[config.mk]
export PLATFORM = ihp-sg13g2
export DESIGN_NAME = alu_4b_ctrl
export DESIGN_NICKNAME = d
export VERILOG_FILES = /design/src/rtl/alu_4b_ctrl.sv
export SDC_FILE = /design/constraint.sdc
export NUM_CORES = 1
export LEC_CHECK = 0
export ABC_AREA = 1
export BUFFER_PORTS_ARGS = -buffer_cell sg13g2_buf_4
export CAP_MARGIN = 20
export CELL_PAD_IN_SITES_DETAIL_PLACEMENT = 1
export CELL_PAD_IN_SITES_GLOBAL_PLACEMENT = 2
export CORE_MARGIN = 24
export CORE_UTILIZATION = 33
export CTS_CLUSTER_SIZE = 7
export DETAILED_ROUTE_END_ITERATION = 10
export PLACE_DENSITY = 0.85
export SYNTH_ARGS = -nofsm -noshare
export SYNTH_HDL_FRONTEND = slang
export SYNTH_SLANG_ARGS = --single-unit
[constraint.sdc]
create_clock -name clk -period 1.9 [get_ports clk]
set_input_delay 0.57 -clock clk [delete_from_list [all_inputs] [get_ports clk]]
set_output_delay 0.57 -clock clk [all_outputs]
set_load 0.01 [all_outputs]
[src/rtl/alu_4b_ctrl.sv]
// Sequencing controller and round-robin arbiter for the alu_4b datapath:
// grants one of two requesters, drives the ALU from registers, waits a settle cycle, captures the result.
module alu_4b_ctrl #(
    parameter int CNT_W = 8
) (
    input  logic             clk,
    input  logic             rst_n,
    input  logic             req0,
    input  logic             req1,
    input  logic [1:0]       op0,
    input  logic [1:0]       op1,
    input  logic [3:0]       a0,
    input  logic [3:0]       b0,
    input  logic [3:0]       a1,
    input  logic [3:0]       b1,
    input  logic             cin0,
    input  logic             cin1,
    output logic [3:0]       x,
    output logic [3:0]       y,
    output logic             z,
    output logic             p1,
    output logic             p2,
    input  logic [7:0]       m,
    input  logic [3:0]       e,
    input  logic             c,
    output logic [1:0]       gnt,
    output logic             done0,
    output logic             done1,
    output logic [7:0]       res,
    output logic             cout,
    output logic             err,
    output logic             busy,
    output logic [CNT_W-1:0] op_cnt
);

    localparam logic [1:0] ST_IDLE   = 2'd0;
    localparam logic [1:0] ST_DRIVE  = 2'd1;
    localparam logic [1:0] ST_SAMPLE = 2'd2;
    localparam logic [1:0] ST_DONE   = 2'd3;

    localparam logic [CNT_W-1:0] CNT_ONE = {{(CNT_W-1){1'b0}}, 1'b1};

    logic [1:0] state;
    logic       ptr;
    logic       owner;
    logic       sel;

    // Handshake: a requester raises req with stable op/a/b/cin and holds it until its done
    // pulse; operands are latched at grant, and req is ignored during the DONE cycle.
    always_comb begin
        sel = (req0 && req1) ? ptr : req1;
    end

    assign busy = (state != ST_IDLE);

    always_ff @(posedge clk) begin
        if (!rst_n) begin
            state  <= ST_IDLE;
            ptr    <= 1'b0;
            owner  <= 1'b0;
            x      <= 4'd0;
            y      <= 4'd0;
            z      <= 1'b0;
            p1     <= 1'b0;
            p2     <= 1'b0;
            gnt    <= 2'b00;
            done0  <= 1'b0;
            done1  <= 1'b0;
            res    <= 8'd0;
            cout   <= 1'b0;
            err    <= 1'b0;
            op_cnt <= '0;
        end else begin
            done0 <= 1'b0;
            done1 <= 1'b0;
            case (state)
                ST_IDLE: begin
                    if (req0 || req1) begin
                        owner    <= sel;
                        x        <= sel ? a1 : a0;
                        y        <= sel ? b1 : b0;
                        z        <= sel ? cin1 : cin0;
                        {p1, p2} <= sel ? op1 : op0;
                        gnt      <= sel ? 2'b10 : 2'b01;
                        state    <= ST_DRIVE;
                    end
                end
                ST_DRIVE: begin
                    state <= ST_SAMPLE;
                end
                ST_SAMPLE: begin
                    // Outputs are registered here so they are valid throughout the DONE cycle.
                    case ({p1, p2})
                        2'b10: begin
                            res  <= m;
                            cout <= 1'b0;
                            err  <= 1'b0;
                        end
                        2'b11: begin
                            res  <= {4'b0, e};
                            cout <= 1'b0;
                            err  <= c;
                        end
                        default: begin
                            res  <= {4'b0, e};
                            cout <= c;
                            err  <= 1'b0;
                        end
                    endcase
                    done0  <= ~owner;
                    done1  <= owner;
                    op_cnt <= op_cnt + CNT_ONE;
                    ptr    <= ~owner;
                    state  <= ST_DONE;
                end
                default: begin
                    gnt   <= 2'b00;
                    state <= ST_IDLE;
                end
            endcase
        end
    end

endmodule
==> run_results.csv, run 1 <==
group,metric,value,unit
pwr,pwr-share-seq,0.659,
route,dr.pass1.iters,4,
floorplan,die_x,142,um
floorplan,tap-cell-count,0,
pwr,comb_power_share,0.135,
synthesis,synth.distinct_cells,22,
global_route,antenna_found_initial,0,
pwr,ir_worst_vdd,2.71,mV
place,pre_cts_ws,0.394,ns
pwr,power_density,394,nW/um^2
cells_and_area,design_area,4430,um^2
timing,hold_ws,0.298,ns
pwr,intPower,1.42,mW
timing,timing.final.hold_violations,0,
synthesis,synth_ff_type,"dfrbpq_1",
cells_and_area,final_net_count,332,
worst_setup_path,cp.required,2.01,ns
timing,slew_headroom,0.883,
cts,cts-root-buf,"buf_4",
cells_and_area,drive_above_1_share,0.296,
place,hpwl,6360,um
global_route,grt_max_degree,9,
synthesis,synthesis.area,2950,um^2
synthesis,syn_inst,170,
min_path,hp-class,"reg2reg",
route,vias_per_cell,5.05,
floorplan,dieArea,20300,um^2
synthesis,syn_avg_cell_area,17.3,um^2
cts,cts-hold-fix-buffers,0,
route,drc,0,
place,placed_cell_area,4280,um^2
cells_and_area,finalNonFillerCells,294,
route,via_count,1486,
run_status,outcome,"complete, no violations",
floorplan,ioPinCount,73,
cts,clock_sinks,37,
cts,clk_latency,0.23,ns
pwr,finalPower,1.75,mW
timing,fmax,780,MHz
pwr,power_switching,0.322,mW
place,io_buffer_count,72,
timing,setup_viol,0,
cells_and_area,area.growth.synth_to_final,50.2,%
synthesis,seq_area_frac_synth,0.615,
worst_setup_path,critPathKind,"reg2reg",
synthesis,ys_warn_count,1,
cts,postCtsSetupRepairBufs,0,
timing,tightest_slew,0.294,ns
pwr,pwr-share-clk,0.206,
run,cap_viol_max_count,0,
timing,min_period,1.28,ns
route,finalWirelength,7660,um
cts,cts_resized,0,
timing,setup_tns,0,ns
timing,finalCritPeriodShare,0.675,
cts,cts-buffers-inserted,9,
synthesis,yosysTopAreaCellShare,0.615,
synthesis,synth-seq-cells,37,
pwr,switching_share,0.184,
synthesis,synth_top_area_cell,"dfrbpq_1",
global_route,grt_overflow,0,
timing,setup_ws,0.618,ns
cells_and_area,postLayoutCoreUtil,0.519,
route,wl_per_cell,26.1,um
pwr,p_leak,259,nW
global_route,grt_usage,0.0552,
timing,drv_slew,0,
floorplan,initial_core_util,0.345,
route,first_iter_violations,79,
worst_setup_path,arrival,1.39,ns
timing,rsz0062_at_grt,"no",
floorplan,die_y,142,um
cts,cts_tree,"built",
worst_setup_path,crit_path_end_kind,"flip-flop",
place,place_congestion,0.489,
global_route,first_global_vias,1690,
worst_setup_path,worstPathMaxFanout,8,
cts,htree_levels,3,
global_route,grt_pass1_wl,11600,um
cts,clk_path_buf_depth,2,
timing,clock_skew,0.00413,ns
cells_and_area,antennaDiodeCount,0,
timing,drv_fanout,0,
synthesis,ys_top_cells_by_area,"dfrbpq_1, a21oi_1, a22oi_1",
floorplan,core.rowCount,24,
floorplan,core,8530,um^2
worst_setup_path,worst_setup_path_start_kind,"flip-flop",
place,dp_cells,282,
cts,path_clk_slew,0.04,ns
cells_and_area,fillers,589,
route,ant_nets,0,
per-layer routing:
layer / routed length (um) / vias up / global-route usage
Metal1: - / 816 / -
Metal2: 4300 / 663 / 0.142
Metal3: 3340 / 7 / 0.0851
Metal4: 24 / 0 / 0
Metal5: 0 / - / 0
area by class of cell:
class                   instances  area, um^2  share of cell area
inverters                      11        61.7              0.0139
multi-input cells             114        1010               0.229
tie cells                      37         269              0.0607
repair buffers                 83        1120               0.254
flip-flops and latches         37        1810               0.409
clock inverters                 3        16.3             0.00369
clock buffers                   9         131              0.0295
power groups by stage:
stage	Sequential (mW)	Combinational [mW]	Clock [mW]
global placement	1.16	0.235	0
global route	1.16	0.265	0.409
floorplan	1.17	0.0908	0
CTS	1.15	0.240	0.374
detailed placement	1.16	0.239	0
finish	1.15	0.236	0.359
cells in the mapped netlist, types with 2 or more instances:
cell type  instances
nor2b_1            5
nand2_2            2
nor3_1             7
a22oi_1           15
nor2_1            19
a21oi_1           25
dfrbpq_1          37
o21ai_1            8
nand3_1            4
nand2_1           21
nor2_2             2
inv_1             10
buf_1              6
worst max-delay path, cell delays in order, from the launching register on:
cell,delay [ns]
dfrbpq_1,0.22
inv_2,0.05
nand2_2,0.11
buf_1,0.19
nor2_2,0.12
nand3_1,0.16
nor2b_2,0.13
nand2_2,0.07
nand2b_1,0.05
nor2b_1,0.08
worst paths after layout:
path	startpoint	endpoint	slack, ns	cells after the start
worst max-delay path	state[0]	op_cnt[7]	0.62	9
worst min-delay path	owner	done0	0.30	1
worst max register to register	state[0]	op_cnt[7]	0.62	9
worst min register to register	owner	done0	0.30	1
flip-flops by register name, summed over array words and instances, names as in the netlist, 2 cells and up:
signal and count:
gnt 2, op_cnt 8, res 8, state 2
x 4, y 4
cell usage in the layout, fill, tap and decap left out, drive strengths merged:
cell type,n
a22oi,15
nand3,4
o21ai,8
tiehi,37
buf,92
and3,1
nand2,23
a21oi,25
nor2b,6
inv,14
nor3,7
nand2b,1
and2,1
nand3b,1
nor2,21
xnor2,1
dfrbpq,37
kinds of logic after synthesis:
kind of cell,count (synthesis),share of synthesized area
buffers and inverters,18,0.0388
DFF,37,0.615
xor gates and xnor gates,1,0.00493
and+or+nand+nor,65,0.182
other,1,0.00246
AOI/OAI and AO/OA,48,0.157
(Power assumes the default switching activity.)
==> inputs of run 2 (changes only) <==
Settings changed: CORE_UTILIZATION 33 to 27, PLACE_DENSITY 0.85 to 0.74.
Clock period 1.9 ns to 1.1 ns, I/O delays scaled along.
==> run 2 against run 1 <==
  * First-iteration DRC count shrank 35%
  * Sequential power grew 72%
  * Combinational power grew 99%
  * Critical path type unchanged
  * Critical endpoint is now p2
  * Largest cell class unchanged
==> run_results.csv, run 2 (same netlist as run 1, synthesis figures left out) <==
group,metric,value,unit
run_status,outcome,"complete, no violations",
global_route,antenna_found_initial,0,
cells_and_area,drive_above_1_share,0.316,
worst_setup_path,worst_setup_path_start_kind,"flip-flop",
cts,htree_levels,3,
route,dr.pass1.iters,4,
cells_and_area,postLayoutCoreUtil,0.454,
cells_and_area,seq_area,1820,um^2
route,via_count,1502,
floorplan,ioPinCount,73,
global_route,grt_pass1_wl,12100,um
worst_setup_path,rrSetupSlack,0.08,ns
timing,tightest_slew,0.205,ns
cells_and_area,final_common_cell,"buf_4",
cells_and_area,antennaDiodeCount,0,
route,finalWirelength,7980,um
global_route,grt_overflow,0,
floorplan,initial_core_util,0.288,
global_route,grt_max_degree,9,
cts,clk_path_buf_depth,2,
place,place_congestion,0.510,
cts,clock_sinks,37,
worst_setup_path,critPathKind,"reg2reg",
timing,setup_viol,0,
cts,clk_latency,0.22,ns
place,hpwl,6590,um
timing,drv_slew,0,
timing,clock_skew,0.00354,ns
cts,path_clk_slew,0.04,ns
cells_and_area,design_area,4640,um^2
timing,slew_headroom,0.918,
route,ant_nets,0,
cells_and_area,multiInputGateArea,1010,um^2
timing,hold_ws,0.281,ns
min_path,hp-class,"in2reg",
pwr,finalPower,3.07,mW
route,drc,0,
floorplan,core.rowCount,26,
route,vias_per_cell,4.80,
global_route,first_global_vias,1674,
place,io_buffer_count,72,
worst_setup_path,crit_path_end_kind,"flip-flop",
pwr,ir_worst_vdd,4.98,mV
floorplan,tap-cell-count,0,
worst_setup_path,cp.required,1.18,ns
worst_setup_path,arrival,1.10,ns
pwr,power_density,661,nW/um^2
place,placed_cell_area,4420,um^2
floorplan,dieArea,23200,um^2
timing,drv_fanout,0,
floorplan,die_y,152,um
run,cap_viol_max_count,0,
cells_and_area,largestRegisters,"op_cnt (8), res (8)",
route,wl_per_cell,25.5,um
cts,cts-buffers-inserted,9,
timing,fmax,985,MHz
timing,rsz0062_at_grt,"yes",
worst_setup_path,worstPathMaxFanout,4,
global_route,grt_usage,0.0482,
cells_and_area,final_cell_mix,"buf_4, tiehi, dfrbpq_1",
floorplan,die_x,152,um
cells_and_area,area.growth.synth_to_final,57.6,%
cts,cts-root-buf,"buf_4",
cells_and_area,final_net_count,351,
cts,cts_tree,"built",
cts,cts-hold-fix-buffers,0,
pwr,p_leak,352,nW
timing,finalCritPeriodShare,0.923,
cells_and_area,fillers,729,
timing,timing.final.hold_violations,0,
route,first_iter_violations,51,
timing,min_period,1.02,ns
floorplan,core,10200,um^2
[run 2: changes by cell type in the layout (fill, tap and decap cells not counted), sizes merged]
cell / previous run / this run
buf: 92 / 111
[run 2: metrics by stage]
step	TNS (ns)	worst slack [ns]	std cells
4_1_cts	0	0.0580	303
3_5_place_dp	0	0.000483	291
6_report	0	0.0843	313
3_3_place_gp	0	0.0489	291
2_1_floorplan	0	0.139	206
5_1_grt	-0.0971	-0.0544	313
[run 2: path summary, 6_finish.rpt]
| check | start | to | cells after the start |
|---|---|---|---|
| min reg2reg | owner | done0 | 1 |
| max | state[0] | p2 | 6 |
| min | e[3] | res[3] | 3 |
| max reg2reg | state[0] | p2 | 6 |
[run 2: area by class of cell]
| type | instances | share of cell area |
|---|---|---|
| tie cells | 37 | 0.0578 |
| inverters | 11 | 0.0141 |
| flip-flops and latches | 37 | 0.391 |
| clock inverters | 3 | 0.00352 |
| clock buffers | 9 | 0.0281 |
| multi-input cells | 114 | 0.218 |
| repair buffers | 102 | 0.288 |
[run 2: repair_timing]
| action | CTS | global route |
|---|---|---|
| setup endpoints to repair | 0 | 6 |
| endpoints found under the hold margin | 0 | 0 |
| setup buffers | 0 | 10 |
| resized for setup | 0 | 4 |
[run 2: metal layers]
layer | routed length, um | up-vias | GRT usage
Metal1 | - | 856 | -
Metal2 | 4650 | 642 | 0.128
Metal3 | 3300 | 4 | 0.0712
Metal4 | 27 | 0 | 0
Metal5 | 0 | - | 0
[run 2: power breakdown]
group	total [mW]	switching (mW)	internal (mW)
sequential	1.98	0.0380	1.95
combinational	0.470	0.220	0.250
clock	0.617	0.309	0.308
total	3.07	0.567	2.50
[run 2: worst max-delay path: stages, from the launching register on]
cell and delay [ns]:
dfrbpq_2 0.21, nor2_2 0.12, o21ai_1 0.10, nor2_1 0.14, buf_2 0.15, a22oi_1 0.06
a21oi_1 0.10
==> inputs of run 3 (changes only) <==
Settings changed: CTS_CLUSTER_SIZE 7 to 8.
Clock period 1.1 ns to 0.82 ns, I/O delays scaled along.
==> run 3 against run 2 <==
  * The flow now finishes with violations (negative setup slack)
  * Global-route usage is 0.11 points higher
  * Routed wire length is 3.2% higher
  * Final area is 8.4% higher
  * Worst setup slack worse by 0.21 ns
  * Critical path depth is 3 higher
  * Final cell count is 8.0% higher
  * Combinational power is 59% higher
  * Sequential share of layout area is 2.6 points lower
  * Via count is 5.1% higher
==> run_results.csv, run 3 (same netlist as run 1, synthesis figures left out) <==
group,metric,value,unit
timing,hold_ws,0.188,ns
worst_setup_path,crit_slowest_cell,"dfrbpq_2",
timing,timing.final.hold_violations,0,
global_route,first_global_vias,1810,
cts,path_clk_slew,0.04,ns
place,placed_cell_area,4510,um^2
timing,drv_slew,0,
floorplan,ioPinCount,73,
worst_setup_path,r2r_start,"state[0]",
worst_setup_path,crit_path_end_kind,"flip-flop",
worst_setup_path,worstPathMaxFanout,3,
cts,cts_tree,"built",
route,first_iter_violations,37,
timing,drv_fanout,0,
route,wl_per_cell,24.4,um
timing,rsz0062_at_grt,"yes",
timing,slew_headroom,0.944,
pwr,p_leak,332,nW
timing,setup_viol,28,
cells_and_area,final_cell_mix,"buf_4, buf_1, tiehi",
floorplan,tap-cell-count,0,
worst_setup_path,cp_slowest_stage_delay,0.20,ns
floorplan,die_y,152,um
worst_setup_path,reg2regPathDepth,9,
route,vias_per_cell,4.67,
timing,fmax,1060,MHz
timing,setup_tns,-1.72,ns
timing,tightest_slew,0.142,ns
cts,cts-root-buf,"buf_4",
cts,clk_latency,0.22,ns
floorplan,core,10200,um^2
cts,htree_levels,3,
worst_setup_path,rrSetupSlack,-0.12,ns
floorplan,core.rowCount,26,
cells_and_area,antennaDiodeCount,0,
worst_setup_path,crit_end,"op_cnt[4]",
place,io_buffer_count,72,
pwr,ir_worst_vdd,7.99,mV
run_status,violations,"negative setup slack",
route,finalWirelength,8240,um
min_path,hp-class,"in2reg",
worst_setup_path,cp-startpoint,"state[0]",
cells_and_area,largestRegisters,"op_cnt (8), res (8)",
global_route,grt_max_degree,9,
worst_setup_path,r2r_end,"op_cnt[4]",
floorplan,dieArea,23200,um^2
global_route,grt_overflow,0,
worst_setup_path,worstPathCellList,"inv_2 > nand2_2 > nor2_2 > nand3_1 > buf_1 > buf_1 > inv_2 > nor2_2 > nor3_2",
floorplan,die_x,152,um
timing,finalCritPeriodShare,1.15,
cells_and_area,area.growth.synth_to_final,70.9,%
worst_setup_path,worst_setup_path_start_kind,"flip-flop",
route,ant_nets,0,
timing,setup_ws,-0.122,ns
cells_and_area,design_area,5030,um^2
place,hpwl,6800,um
timing,clock_skew,0.00558,ns
cells_and_area,fillers,718,
run,cap_viol_max_count,0,
cells_and_area,final_net_count,372,
place,place_congestion,0.512,
route,via_count,1578,
cells_and_area,drive_above_1_share,0.408,
run_status,outcome,"complete, but fails checks",
route,drc,0,
floorplan,initial_core_util,0.288,
pwr,power_density,858,nW/um^2
route,dr.pass1.iters,4,
worst_setup_path,critPathKind,"reg2reg",
global_route,antenna_found_initial,0,
cells_and_area,final_common_cell,"buf_4",
global_route,grt_pass1_wl,12500,um
worst_setup_path,cp.required,0.92,ns
cts,cts-buffers-inserted,9,
cts,clk_path_buf_depth,2,
cts,clock_sinks,37,
global_route,grt_usage,0.0493,
timing,min_period,0.942,ns
worst_setup_path,arrival,1.04,ns
-- run 3: cell count changes in the layout (fill, tap and decap cells not counted), moves of 3 or more --
cell,change
buf_1,+17
buf_2,+6
nor2_2,+5
dfrbpq_1,-11
inv_1,-3
buf_8,+9
dfrbpq_2,+11
a21oi_1,-5
a21oi_2,+5
nor2_1,-5
buf_4,-7
inv_2,+3
-- run 3: worst min path at each step --
stage | from | depth (start not counted) | slack, ns | end
after global placement | ptr | 2 | 0.29 | ptr
after global routing | b0[0] | 3 | 0.16 | y[0]
after detailed placement | owner | 1 | 0.30 | done0
after floorplan | owner | 1 | 0.26 | done0
after CTS | b0[0] | 3 | 0.18 | y[0]
final | b0[0] | 3 | 0.19 | y[0]
-- run 3: final cells by class --
cell class / count / area, um^2 / share of cell area
multi-input cells: 114 / 1090 / 0.216
clock buffers: 13 / 160 / 0.0317
inverters: 11 / 70.8 / 0.0141
flip-flops and latches: 37 / 1840 / 0.365
repair buffers: 123 / 1590 / 0.317
clock inverters: 3 / 16.3 / 0.00324
tie cells: 37 / 269 / 0.0533
-- run 3: worst max-delay path: cells and delay by family (launching register included) --
kind	cells	cell delay, ns
flops	1	0.20
buf+inv	4	0.26
simple gates	5	0.37
-- run 3: power by group --
group | switching [mW] | internal (mW) | total [mW]
clock network | 0.429 | 0.468 | 0.896
logic | 0.322 | 0.426 | 0.748
registers | 0.0547 | 2.62 | 2.67
-- run 3: through the flow --
step,setup WS [ns],std cells,total power [mW],utilization
2_1_floorplan,-0.0642,206,2.92,-
3_3_place_gp,-0.138,307,3.32,0.441
3_5_place_dp,-0.173,307,3.32,0.441
4_1_cts,-0.131,330,4.32,0.477
5_1_grt,-0.227,338,4.53,0.492
6_report,-0.122,338,4.32,0.492
-- run 3: what timing repair did --
item                                    in CTS  in global routing
setup buffers                               10                  9
endpoints found under the setup margin      38                 46
pin swaps                                    6                  6
hold buffers                                 0                  0
gates resized for setup                     37                 20
-- run 3: per-layer routing --
metal	vias up	routed length (um)	track usage
Metal4	0	1	0
Metal5	-	0	0
Metal1	901	-	-
Metal3	2	3190	0.0703
Metal2	675	5050	0.134
